## config.mk

```make
export PLATFORM = ihp-sg13g2
export DESIGN_NAME = sv_uart_regbridge
export DESIGN_NICKNAME = d
export VERILOG_FILES = /design/src/rtl/sv_uart_pkg.sv /design/src/rtl/sv_uart_regbridge.sv
export SDC_FILE = /design/constraint.sdc
export NUM_CORES = 1
export LEC_CHECK = 0
export ABC_AREA = 1
export BUFFER_PORTS_ARGS = -buffer_cell sg13g2_buf_4
export CAP_MARGIN = 30
export CORE_AREA = 25 25 129 132
export CTS_CLUSTER_SIZE = 5
export DETAILED_ROUTE_END_ITERATION = 8
export DIE_AREA = 0 0 154 157
export GPL_TIMING_DRIVEN = 0
export PLACE_DENSITY = 0.81
export SLEW_MARGIN = 20
export SYNTH_ARGS = -nofsm -noshare
export SYNTH_HDL_FRONTEND = slang
export SYNTH_SLANG_ARGS = --single-unit
export TNS_END_PERCENT = 30
```

## constraint.sdc

```tcl
create_clock -name iclk -period 2 [get_ports iclk]
set_input_delay 0.3 -clock iclk [delete_from_list [all_inputs] [get_ports iclk]]
set_output_delay 0.3 -clock iclk [all_outputs]
set_load 0.01 [all_outputs]
```

## src/rtl/sv_uart_pkg.sv

```systemverilog
// ---------------------------------------------------------------------------
// sv_uart_pkg
//   Shared definitions for the UART register bridge: command/response opcodes,
//   the bridge FSM state type and a saturating error-counter helper.
// ---------------------------------------------------------------------------
package sv_uart_pkg;

    localparam logic [7:0] CMD_WR  = 8'h57;  // 'W' register write
    localparam logic [7:0] CMD_RD  = 8'h52;  // 'R' register read
    localparam logic [7:0] RSP_BAD = 8'h3F;  // '?' unknown command
    localparam logic [7:0] RSP_TMO = 8'h54;  // 'T' read timed out

    typedef enum logic [1:0] {
        IDLE    = 2'd0,
        EXEC    = 2'd1,
        WAIT_RD = 2'd2,
        RESP    = 2'd3
    } regbridge_state_t;

    // Increment an 8-bit event counter, sticking at all-ones instead of wrapping.
    function automatic logic [7:0] sat_inc8(input logic [7:0] value);
        if (value == 8'hFF) begin
            return 8'hFF;
        end else begin
            return value + 8'd1;
        end
    endfunction

endpackage

```

## src/rtl/sv_uart_regbridge.sv

```systemverilog
// ---------------------------------------------------------------------------
// sv_uart_regbridge
//   Executes {cmd, addr, data} command frames from the UART engine RX stream
//   as register write/read cycles on a strobe bus and returns one response
//   frame per command into the engine TX stream.
//
// Ports
//   iclk, irst        clock, synchronous active-high reset
//   s_axis_*          command frames in (tready high only while idle)
//   m_axis_*          response frames out
//   oreg_addr/wdata   register address / write data, held until next accept
//   oreg_wr/oreg_rd   one-cycle write / read strobes
//   ireg_rdata/rvalid read return, only observed while waiting for a read
//   oerr_cnt          saturating count of bad commands and read timeouts
// ---------------------------------------------------------------------------
module sv_uart_regbridge
    import sv_uart_pkg::*;
#(
    parameter int DATA_WIDTH = 24,
    parameter int ADDR_WIDTH = 8,
    parameter int REG_WIDTH  = 8,
    parameter int TIMEOUT    = 255
) (
    input  logic                  iclk,
    input  logic                  irst,
    input  logic [DATA_WIDTH-1:0] s_axis_tdata,
    input  logic                  s_axis_tvalid,
    output logic                  s_axis_tready,
    output logic [DATA_WIDTH-1:0] m_axis_tdata,
    output logic                  m_axis_tvalid,
    input  logic                  m_axis_tready,
    output logic [ADDR_WIDTH-1:0] oreg_addr,
    output logic [REG_WIDTH-1:0]  oreg_wdata,
    output logic                  oreg_wr,
    output logic                  oreg_rd,
    input  logic [REG_WIDTH-1:0]  ireg_rdata,
    input  logic                  ireg_rvalid,
    output logic [7:0]            oerr_cnt
);

    localparam int TW = $clog2(TIMEOUT + 1);
    // Timer value in the last WAIT_RD cycle that still accepts read data.
    localparam logic [TW-1:0] TMO_LAST = TW'(TIMEOUT - 1);

    if (DATA_WIDTH != 8 + ADDR_WIDTH + REG_WIDTH) begin : g_bad_width
        $error("sv_uart_regbridge: DATA_WIDTH must equal 8 + ADDR_WIDTH + REG_WIDTH");
    end

    regbridge_state_t      state_q, state_d;
    logic                  tready_q, tready_d;
    logic                  tvalid_q, tvalid_d;
    logic [DATA_WIDTH-1:0] tdata_q, tdata_d;
    logic                  wr_q, wr_d;
    logic                  rd_q, rd_d;
    logic [ADDR_WIDTH-1:0] addr_q, addr_d;
    logic [REG_WIDTH-1:0]  wdata_q, wdata_d;
    logic [7:0]            cmd_q, cmd_d;
    logic [TW-1:0]         timer_q, timer_d;
    logic [7:0]            err_q, err_d;
    logic [7:0]            in_cmd_s;

    assign in_cmd_s = s_axis_tdata[DATA_WIDTH-1 -: 8];

    // Next-state, response and strobe computation for the command FSM.
    always_comb begin
        state_d = state_q;
        tdata_d = tdata_q;
        addr_d  = addr_q;
        wdata_d = wdata_q;
        cmd_d   = cmd_q;
        timer_d = timer_q;
        err_d   = err_q;
        wr_d    = 1'b0;
        rd_d    = 1'b0;

        case (state_q)
            IDLE: begin
                if (s_axis_tvalid && tready_q) begin
                    cmd_d   = in_cmd_s;
                    addr_d  = s_axis_tdata[DATA_WIDTH-9 -: ADDR_WIDTH];
                    wdata_d = s_axis_tdata[REG_WIDTH-1:0];
                    // Strobes are registered, so they are decided here and
                    // appear during the EXEC cycle.
                    wr_d    = (in_cmd_s == CMD_WR);
                    rd_d    = (in_cmd_s == CMD_RD);
                    state_d = EXEC;
                end else begin
                    state_d = IDLE;
                end
            end
            EXEC: begin
                if (cmd_q == CMD_WR) begin
                    tdata_d = {CMD_WR, addr_q, wdata_q};
                    state_d = RESP;
                end else if (cmd_q == CMD_RD) begin
                    timer_d = {TW{1'b0}};
                    state_d = WAIT_RD;
                end else begin
                    tdata_d = {RSP_BAD, addr_q, {REG_WIDTH{1'b0}}};
                    err_d   = sat_inc8(err_q);
                    state_d = RESP;
                end
            end
            WAIT_RD: begin
                // Read data takes priority over a timeout in the same cycle.
                if (ireg_rvalid) begin
                    tdata_d = {CMD_RD, addr_q, ireg_rdata};
                    state_d = RESP;
                end else if (timer_q == TMO_LAST) begin
                    tdata_d = {RSP_TMO, addr_q, {REG_WIDTH{1'b0}}};
                    err_d   = sat_inc8(err_q);
                    state_d = RESP;
                end else begin
                    timer_d = timer_q + TW'(1);
                end
            end
            RESP: begin
                if (m_axis_tready) begin
                    state_d = IDLE;
                end else begin
                    state_d = RESP;
                end
            end
            default: begin
                state_d = IDLE;
            end
        endcase

        tready_d = (state_d == IDLE);
        tvalid_d = (state_d == RESP);
    end

    // State and output registers with synchronous reset.
    always_ff @(posedge iclk) begin
        if (irst) begin
            state_q  <= IDLE;
            tready_q <= 1'b0;
            tvalid_q <= 1'b0;
            tdata_q  <= {DATA_WIDTH{1'b0}};
            wr_q     <= 1'b0;
            rd_q     <= 1'b0;
            addr_q   <= {ADDR_WIDTH{1'b0}};
            wdata_q  <= {REG_WIDTH{1'b0}};
            cmd_q    <= 8'h00;
            timer_q  <= {TW{1'b0}};
            err_q    <= 8'h00;
        end else begin
            state_q  <= state_d;
            tready_q <= tready_d;
            tvalid_q <= tvalid_d;
            tdata_q  <= tdata_d;
            wr_q     <= wr_d;
            rd_q     <= rd_d;
            addr_q   <= addr_d;
            wdata_q  <= wdata_d;
            cmd_q    <= cmd_d;
            timer_q  <= timer_d;
            err_q    <= err_d;
        end
    end

    assign s_axis_tready = tready_q;
    assign m_axis_tvalid = tvalid_q;
    assign m_axis_tdata  = tdata_q;
    assign oreg_wr       = wr_q;
    assign oreg_rd       = rd_q;
    assign oreg_addr     = addr_q;
    assign oreg_wdata    = wdata_q;
    assign oerr_cnt      = err_q;

endmodule

```

==> reports/qor.yml, run 1 <==
finish:
  fin_nets: 619
  syn2layout_area_growth_pct: 38.4
  diodes: 0
  seq_area_um2: 3330
  drive_gt1_frac: 0.220
  multiInputGateArea_um2: 2200
  instances_no_fill: 592
  design_area_um2: 8360
  fill_cells: 452
clock_network:
  cts_made_buffers: 17
  numClockSinks: 68
  clock_path_buffers: 2
  clk_pin_slew_ns: 0.03
  cts_setup_buffers: 0
  root_buffer: "buf_4"
  clk_latency_ns: 0.33
  tritoncts: "done"
  cts.htree.levels: 4
timing:
  worst_slew_pin_slew_ns: 0.236
  fin_tns_setup_ns: 0
  max_freq_mhz: 568
  drv_fanout: 1
  skew_ns: 0.00488
  relSlewSlack: 0.906
  slew_violations: 0
  setup_violations: 0
  rsz0062_at_grt: "no"
  period_share: 0.880
  final_hold_viol_count: 0
  min_period_ns: 1.76
pwr:
  pwr-share-clk: 0.199
  p_comb_frac: 0.300
  switchingPower_mw: 1.35
  power_density_nw_per_um2: 606
  seqPwrFrac: 0.501
  p_int_mw: 3.71
  peakVddDrop_v: 0.00906
  power.total_mw: 5.06
  p_leak_nw: 196
  swShare: 0.267
synthesis:
  yosysSeqAreaShare: 0.552
  avgSynthCellArea_um2: 15.4
  ys_seq_elements: 68
  synth_cells: 393
  ys_types: 28
  synth-warning-count: 1
  synth_area_um2: 6040
run:
  maxCapViolCount: 0
drt:
  drt_iter0_markers: 180
  wl_mm: 13.3
  vias: 2994
  ant_nets: 0
  wl_per_cell_um: 22.4
  drcViolationCount: 0
  vias_per_cell: 5.06
  first_pass_iters: 4
floorplanning:
  coreArea_um2: 10500
  fp-row-count: 27
  die-width_um: 154
  io_pins: 89
  die_h_um: 157
  die_area_um2: 24200
  start_util: 0.573
  tap_cells: 0
status:
  violations: "fanout limit"
  status: "finished, violations left"
worst_setup_path:
  crit_path_end_kind: "flip-flop"
  crit_fanout: 8
  path_class: "flip-flop to flip-flop"
  cp_data_required_time_ns: 2.20
  critPathLaunchType: "flip-flop"
  arrival_ns: 1.97
grt:
  grt_pass1_vias: 3144
  grt_remaining_overflow: 0
  gr-usage-all-layers: 0.0780
  grt_antenna_before_repair: 0
  grt_pass1_wl_mm: 20.7
  grt_max_degree: 17
placed_design:
  gp_congestion: 0.548
  io_buffers: 86
  hpwlAfterDp_mm: 10.9
  dp_cells: 563
  place_area_um2: 7900
worst_hold_path:
  hold_class: "input port to flip-flop"
==> cells in the final DEF, fill, tap and decap left out, types with 3 or more instances in the layout <==
master | netlist | routed
a21oi_1 | 32 | 32
a22oi_1 | 8 | 8
buf_1 | 15 | 31
buf_2 | 2 | 3
buf_4 | 2 | 89
buf_8 | 4 | 20
dfrbpq_1 | 68 | 68
inv_1 | 42 | 54
nand2_1 | 65 | 65
nand2_2 | 7 | 7
nand2b_1 | 5 | 5
nand3_1 | 11 | 11
nor2_1 | 54 | 54
nor2_2 | 6 | 6
nor2b_1 | 6 | 6
nor3_1 | 10 | 10
o21ai_1 | 42 | 42
tiehi | 1 | 68
==> per-stage QoR <==
stage	utilization	hold slack [ns]	setup WS, ns
6_report	0.793	0.111	0.239
4_1_cts	0.793	0.0950	0.153
3_5_place_dp	0.750	0.292	0.183
5_1_grt	0.793	0.0752	0.0520
2_1_floorplan	-	0.276	0.966
3_3_place_gp	0.738	0.285	0.630
==> logic make-up (layout without fill, tap and decap cells) <==
| family | after synthesis | after routing | synth area share |
|---|---|---|---|
| DFF | 68 | 68 | 0.552 |
| other | 2 | 69 | 0.00240 |
| and+or+nand+nor | 171 | 171 | 0.230 |
| xor gates and xnor gates | 3 | 3 | 0.00721 |
| buffers and inverters | 66 | 198 | 0.0811 |
| AOI/OAI and AO/OA | 83 | 83 | 0.128 |
==> layout make-up <==
class                   count  share of cell area
clock buffers              17              0.0469
clock inverters            12             0.00782
plain buffers              23              0.0300
multi-input cells         257               0.264
flip-flops and latches     68               0.399
inverters                  43              0.0287
tie cells                  69              0.0599
repair buffers            103               0.164
==> worst max-delay path, cell delays in order, from the launching register on <==
cell	delay, ns
dfrbpq_1	0.20
inv_4	0.04
nand2_2	0.07
buf_1	0.16
nor2_2	0.11
buf_2	0.16
nor2_2	0.07
nand2_2	0.04
buf_8	0.07
buf_1	0.21
buf_8	0.14
buf_1	0.19
o21ai_1	0.10
a21oi_1	0.07
==> cells in the mapped netlist (all sizes together) <==
cell    instances  area share
nor4            1      0.0018
dfrbpq         68        0.55
nor2           60       0.076
nor2b           7       0.011
nand2b          5      0.0075
a21oi          33       0.050
a22oi           8       0.014
buf            23       0.041
nand3b          1      0.0021
o21ai          42       0.063
nand4           2      0.0036
nor3           12       0.020
nand2          72       0.091
xnor2           2      0.0048
tielo           1      0.0012
xor2            1      0.0024
tiehi           1      0.0012
nand3          11       0.017
inv            43       0.040
==> timing repair <==
| item | CTS | global route |
|---|---|---|
| endpoints found under the setup margin | 0 | 3 |
| hold buffers | 0 | 0 |
| resized for setup | 0 | 1 |
==> registers in the layout, indices dropped and copies added, names as in the netlist <==
register,count
timer_q,8
oreg_wdata,8
oerr_cnt,8
cmd_q,8
oreg_wr,1
oreg_rd,1
oreg_addr,8
state_q,2
s_axis_tready,1
m_axis_tvalid,1
m_axis_tdata,22
==> worst paths after layout <==
kind | from | endpoint | slack (ns) | cells after the start
max | state_q[0] | m_axis_tdata[14] | 0.24 | 13
min reg2reg | oreg_addr[2] | m_axis_tdata[10] | 0.30 | 2
max reg2reg | state_q[0] | m_axis_tdata[14] | 0.24 | 13
min | s_axis_tdata[16] | oreg_rd | 0.11 | 2
==> power groups by stage <==
stage	registers (mW)	clock network (mW)	logic (mW)
final	2.54	1.01	1.52
after global routing	2.56	1.10	1.69
after CTS	2.54	1.03	1.54
after detailed placement	2.55	0	1.53
after global placement	2.54	0	1.45
after floorplan	2.58	0	0.752
==> per-layer routing <==
metal / vias to the layer above / routed length [um] / track usage
Metal5: - / 5 / 0
Metal4: 2 / 404 / 0
Metal3: 56 / 5630 / 0.118
Metal2: 1300 / 7220 / 0.205
Metal1: 1636 / - / -
No activity file was read; power rests on OpenSTA's default activity.
==> run 2: changes to the inputs <==
Settings changed: CORE_AREA 25 25 129 132 to 25 25 146 149, DIE_AREA 0 0 154 157 to 0 0 171 174, PLACE_DENSITY 0.81 to 0.61, SLEW_MARGIN 20 to 30.
==> reports/qor.yml, run 2 (synthesized netlist as in run 1, its figures left out) <==
timing:
  final_hold_viol_count: 0
  worst_slew_pin_slew_ns: 0.253
  period_share: 0.815
  setup_violations: 0
  min_period_ns: 1.63
  setup_ws_ns: 0.371
  drv_fanout: 1
  fin_tns_setup_ns: 0
  rsz0062_at_grt: "no"
  max_freq_mhz: 614
  relSlewSlack: 0.899
  slew_violations: 0
  skew_ns: 0.00284
run:
  maxCapViolCount: 0
clock_network:
  numClockSinks: 68
  root_buffer: "buf_4"
  clock_path_buffers: 2
  cts.htree.levels: 4
  cts_hold_buffers: 0
  cts_resized: 0
  cts_setup_buffers: 0
  clk_latency_ns: 0.33
  tritoncts: "done"
  cts_made_buffers: 17
  clk_pin_slew_ns: 0.03
worst_setup_path:
  crit_fanout: 8
  rr_startpoint: "state_q[1]"
  reg2reg_slack_ns: 0.37
  regToRegEndpoint: "m_axis_tdata[11]"
  crit_path_end_kind: "flip-flop"
  cp_data_required_time_ns: 2.20
  reg2reg_depth: 11
  arrival_ns: 1.83
  critPathLaunchType: "flip-flop"
  path_class: "flip-flop to flip-flop"
finish:
  diodes: 0
  layout_commonest_cell: "buf_4"
  drive_gt1_frac: 0.218
  syn2layout_area_growth_pct: 38.3
  fin_nets: 619
  largest_reg_flops: 22
  layout_common_cells: "buf_4 (89), dfrbpq_1 (68), tiehi (68), nand2_1 (65)"
pwr:
  switchingPower_mw: 1.35
  peakVddDrop_v: 0.0101
  p_leak_nw: 433
  swShare: 0.267
  pwr-share-clk: 0.200
  power_density_nw_per_um2: 606
  seqPwrFrac: 0.502
  power.total_mw: 5.06
  p_int_mw: 3.71
  p_comb_frac: 0.298
grt:
  grt_antenna_before_repair: 0
  gr-usage-all-layers: 0.0633
  grt_max_degree: 17
  grt_pass1_vias: 3106
  grt_pass1_wl_mm: 20.8
  grt_remaining_overflow: 0
worst_hold_path:
  min_to: "oreg_rd"
  min_from: "s_axis_tdata[18]"
  hold_depth: 2
  hold_class: "input port to flip-flop"
floorplanning:
  coreArea_um2: 14600
  start_util: 0.414
  die_h_um: 174
  die_area_um2: 29800
  die-width_um: 171
  tap_cells: 0
  fp-row-count: 32
  io_pins: 89
drt:
  vias: 2843
  metal3_length_mm: 5.93
  vias_per_cell: 4.80
  drcViolationCount: 0
  wl_metal2_mm: 7.54
  metal4_length_um: 71
  first_pass_iters: 4
  ant_nets: 0
  drt_iter0_markers: 114
  wl_per_cell_um: 22.9
  wl_mm: 13.5
placed_design:
  hpwlAfterDp_mm: 11.1
  pre_cts_ws_ns: 0.350
  gp_congestion: 0.537
  io_buffers: 86
status:
  status: "finished, violations left"
  violations: "fanout limit"
-- run 2: changes by cell type in the layout (fill, tap and decap cells not counted) --
cell   change
buf_2      -1
buf_1      +1
-- run 2: power by group through the flow --
| stage | Combinational [mW] | Clock (mW) | Sequential, mW |
|---|---|---|---|
| 6_report | 1.51 | 1.01 | 2.54 |
| 3_3_place_gp | 1.47 | 0 | 2.55 |
| 4_1_cts | 1.55 | 1.04 | 2.55 |
| 3_5_place_dp | 1.54 | 0 | 2.57 |
| 2_1_floorplan | 0.752 | 0 | 2.58 |
| 5_1_grt | 1.68 | 1.11 | 2.57 |
-- run 2: how the worst max path moves through the flow --
stage / endpoint / cells past startpoint / startpoint / slack [ns]
after floorplan: cmd_q[4] / 5 / irst / 0.97
after global placement: oreg_addr[5] / 5 / irst / 0.59
after detailed placement: m_axis_tdata[14] / 11 / state_q[1] / 0.35
after CTS: m_axis_tdata[14] / 11 / state_q[1] / 0.33
after global routing: m_axis_tdata[13] / 11 / state_q[1] / 0.20
final: m_axis_tdata[11] / 11 / state_q[1] / 0.37
-- run 2: area by class of cell --
| cell class | instances | area (um^2) |
|---|---|---|
| fill | 838 | 6220 |
| sequential | 68 | 3330 |
| multi-input combinational | 257 | 2200 |
| timing repair buffer | 103 | 1370 |
| tie | 69 | 501 |
| clock buffer | 17 | 392 |
| buffer | 23 | 250 |
| inverter | 43 | 240 |
| clock inverter | 12 | 65.3 |
-- run 2: layer usage --
| layer | global-route usage | share of wire | up-vias |
|---|---|---|---|
| Metal1 | - | - | 1629 |
| Metal2 | 0.155 | 0.56 | 1198 |
| Metal3 | 0.103 | 0.44 | 16 |
| Metal4 | 0 | 0.0052 | 0 |
| Metal5 | 0 | 0 | - |
-- run 2: stage by stage --
| step | instance area, um^2 | instances | util | hold WS, ns |
|---|---|---|---|---|
| floorplan | 6520 | 460 | - | 0.276 |
| global placement | 7770 | 546 | 0.533 | 0.286 |
| detailed placement | 7900 | 563 | 0.542 | 0.292 |
| CTS | 8350 | 592 | 0.573 | 0.107 |
| global route | 8350 | 592 | 0.573 | 0.0938 |
| finish | 8350 | 592 | 0.573 | 0.122 |
-- run 2: worst max-delay path, stage by stage, from the launching register on --
cell and delay (ns):
dfrbpq_1 0.22, nand2_2 0.09, buf_1 0.16, nor2_2 0.13
nor2_2 0.07, nand2_2 0.04, buf_8 0.08, buf_1 0.22
buf_8 0.14, buf_1 0.18, o21ai_1 0.10, a21oi_1 0.07
==> run 3: changes to the inputs <==
Settings changed: ABC_AREA 1 to 0, CORE_AREA 25 25 146 149 to 25 25 148 151, DIE_AREA 0 0 171 174 to 0 0 173 176.
Clock period 2 ns to 1.5 ns, I/O delays scaled along.
==> reports/qor.yml, run 3 <==
status:
  status: "finished, violations left"
  violations: "fanout limit"
synthesis:
  synth_area_um2: 6250
  avgSynthCellArea_um2: 16.7
  synth_ff_type: "dfrbpq_1"
  yosysSeqAreaShare: 0.533
  synthTopCellsByCount: "dfrbpq_1 (68), nand2_1 (65), a21oi_1 (36), buf_1 (26), nor2b_1 (20)"
  synth_area_leaders: "dfrbpq_1 (53%), nand2_1 (7.6%), a21oi_1 (5.2%)"
  synth_top_area_share: 0.533
  synth_cells: 375
  synth.most_common_cell: "dfrbpq_1"
  synth_top_cell_by_area: "dfrbpq_1"
  synth-warning-count: 1
  ys_seq_elements: 68
  ys_types: 34
timing:
  worst_slew_pin_slew_ns: 0.447
  holdWs_ns: 0.0460
  fin_tns_setup_ns: 0
  relSlewSlack: 0.822
  period_share: 0.923
  slew_violations: 0
  setup_ws_ns: 0.116
  setup_violations: 0
  min_period_ns: 1.38
  skew_ns: 0.00338
  max_freq_mhz: 723
  final_hold_viol_count: 0
  rsz0062_at_grt: "no"
  drv_fanout: 1
finish:
  design_area_um2: 8630
  fill_cells: 834
  drive_gt1_frac: 0.219
  diodes: 0
  syn2layout_area_growth_pct: 38.2
  final_core_util: 0.583
  multiInputGateArea_um2: 2460
  layout_common_cells: "buf_4 (90), tiehi (68), dfrbpq_1 (66), nand2_1 (65), buf_1 (41)"
  largest_reg_flops: 22
  fin_nets: 607
  layout_commonest_cell: "buf_4"
  seq_area_um2: 3330
clock_network:
  cts.htree.levels: 4
  clock_path_buffers: 2
  clk_pin_slew_ns: 0.03
  cts_made_buffers: 17
  tritoncts: "done"
  numClockSinks: 68
  root_buffer: "buf_4"
  clk_latency_ns: 0.33
placed_design:
  pre_cts_ws_ns: -0.163
  gp_congestion: 0.496
  place_area_um2: 8130
  io_buffers: 86
  hpwlAfterDp_mm: 11.4
pwr:
  pwr-share-clk: 0.280
  power_density_nw_per_um2: 556
  p_comb_frac: 0.156
  p_leak_nw: 435
  seqPwrFrac: 0.564
  p_int_mw: 3.86
  switchingPower_uw: 939
  swShare: 0.196
  peakVddDrop_v: 0.0116
floorplanning:
  io_pins: 89
  coreArea_um2: 14800
  start_util: 0.422
  die_area_um2: 30400
  die-width_um: 173
  tap_cells: 0
  fp-row-count: 32
  die_h_um: 176
grt:
  grt_pass1_vias: 3228
  grt_pass1_wl_mm: 22.1
  gr-usage-all-layers: 0.0638
  grt_remaining_overflow: 0
  grt_max_degree: 17
  grt_antenna_before_repair: 0
drt:
  vias: 3075
  first_pass_iters: 4
  wl_per_cell_um: 24.1
  drcViolationCount: 0
  ant_nets: 0
  wl_mm: 14.0
  vias_per_cell: 5.30
  metal4_length_um: 152
  metal3_length_mm: 5.87
  wl_metal2_mm: 7.95
  drt_iter0_markers: 177
worst_setup_path:
  critPathLaunchType: "flip-flop"
  path_class: "flip-flop to flip-flop"
  cp_data_required_time_ns: 1.71
  crit_fanout: 8
  arrival_ns: 1.59
  crit_path_end_kind: "flip-flop"
worst_hold_path:
  hold_class: "input port to flip-flop"
run:
  maxCapViolCount: 0
-- run 3: cell count changes in the layout (fill, tap and decap cells not counted), moves of 7 or more --
| cell | previous run | this run |
|---|---|---|
| a221oi_1 | 0 | 13 |
| buf_2 | 2 | 10 |
| buf_1 | 32 | 41 |
| nand4_1 | 2 | 14 |
| nand2b_1 | 5 | 15 |
| nor2b_1 | 6 | 20 |
| nor2_1 | 54 | 10 |
| inv_1 | 54 | 28 |
| o21ai_1 | 42 | 13 |
| mux2_1 | 0 | 8 |
| nand2_2 | 7 | 0 |
-- run 3: cell families (layout without fill, tap and decap cells) --
kind of cell,after synthesis,count (layout),synth area share
simple gates,177,177,0.254
flops,68,68,0.533
compound gates,66,66,0.109
mux,8,8,0.0232
other cells,2,69,0.00232
buf+inv,51,189,0.0717
xor+xnor,3,3,0.00697
-- run 3: path summary, 6_finish.rpt --
check / depth (start not counted) / slack [ns] / end / from
min: 2 / 0.05 / oreg_rd / s_axis_tdata[16]
min reg2reg: 2 / 0.30 / cmd_q[3] / cmd_q[3]
max: 9 / 0.12 / m_axis_tdata[7] / timer_q[5]
max reg2reg: 9 / 0.12 / m_axis_tdata[7] / timer_q[5]
-- run 3: repair_timing --
| item | in CTS | in global routing |
|---|---|---|
| setup buffers | 3 | 1 |
| hold buffers | 0 | 0 |
| endpoints found under the hold margin | 0 | 0 |
| cloned | 0 | 0 |
| pin swaps | 1 | 3 |
| setup endpoints to repair | 17 | 24 |
| gates resized for setup | 3 | 10 |
-- run 3: per-layer routing --
layer | vias to the layer above | share of wire | GRT usage
Metal1 | 1666 | - | -
Metal2 | 1355 | 0.57 | 0.165
Metal3 | 54 | 0.42 | 0.0985
Metal4 | 0 | 0.011 | 0
Metal5 | - | 0 | 0
-- run 3: worst max-delay path, stage by stage, from the launching register on --
cell and delay [ns]:
dfrbpq_1 0.21, and4_1 0.20, and4_2 0.22, o21ai_1 0.08, buf_2 0.10, buf_2 0.12
buf_2 0.10, buf_2 0.11, nand4_1 0.07, nand2b_1 0.06
-- run 3: power by group through the flow --
stage	clock (mW)	combinational [mW]	sequential, mW
finish	1.34	0.751	2.70
global placement	0	0.693	2.73
detailed placement	0	0.734	2.73
floorplan	0	0.408	2.72
CTS	1.37	0.746	2.71
global route	1.45	0.827	2.72
-- run 3: cell type report --
type	count	area share
plain buffers	34	0.0410
clock inverters	12	0.00757
tie cells	69	0.0580
flip-flops and latches	68	0.386
inverters	16	0.0101
repair buffers	110	0.167
clock buffers	17	0.0454
multi-input cells	254	0.285
-- run 3: through the flow --
step           total power [mW]  instances
2_1_floorplan              3.13        442
3_3_place_gp               3.42        528
3_5_place_dp               3.46        548
4_1_cts                    4.83        580
5_1_grt                    5.00        580
6_report                   4.80        580
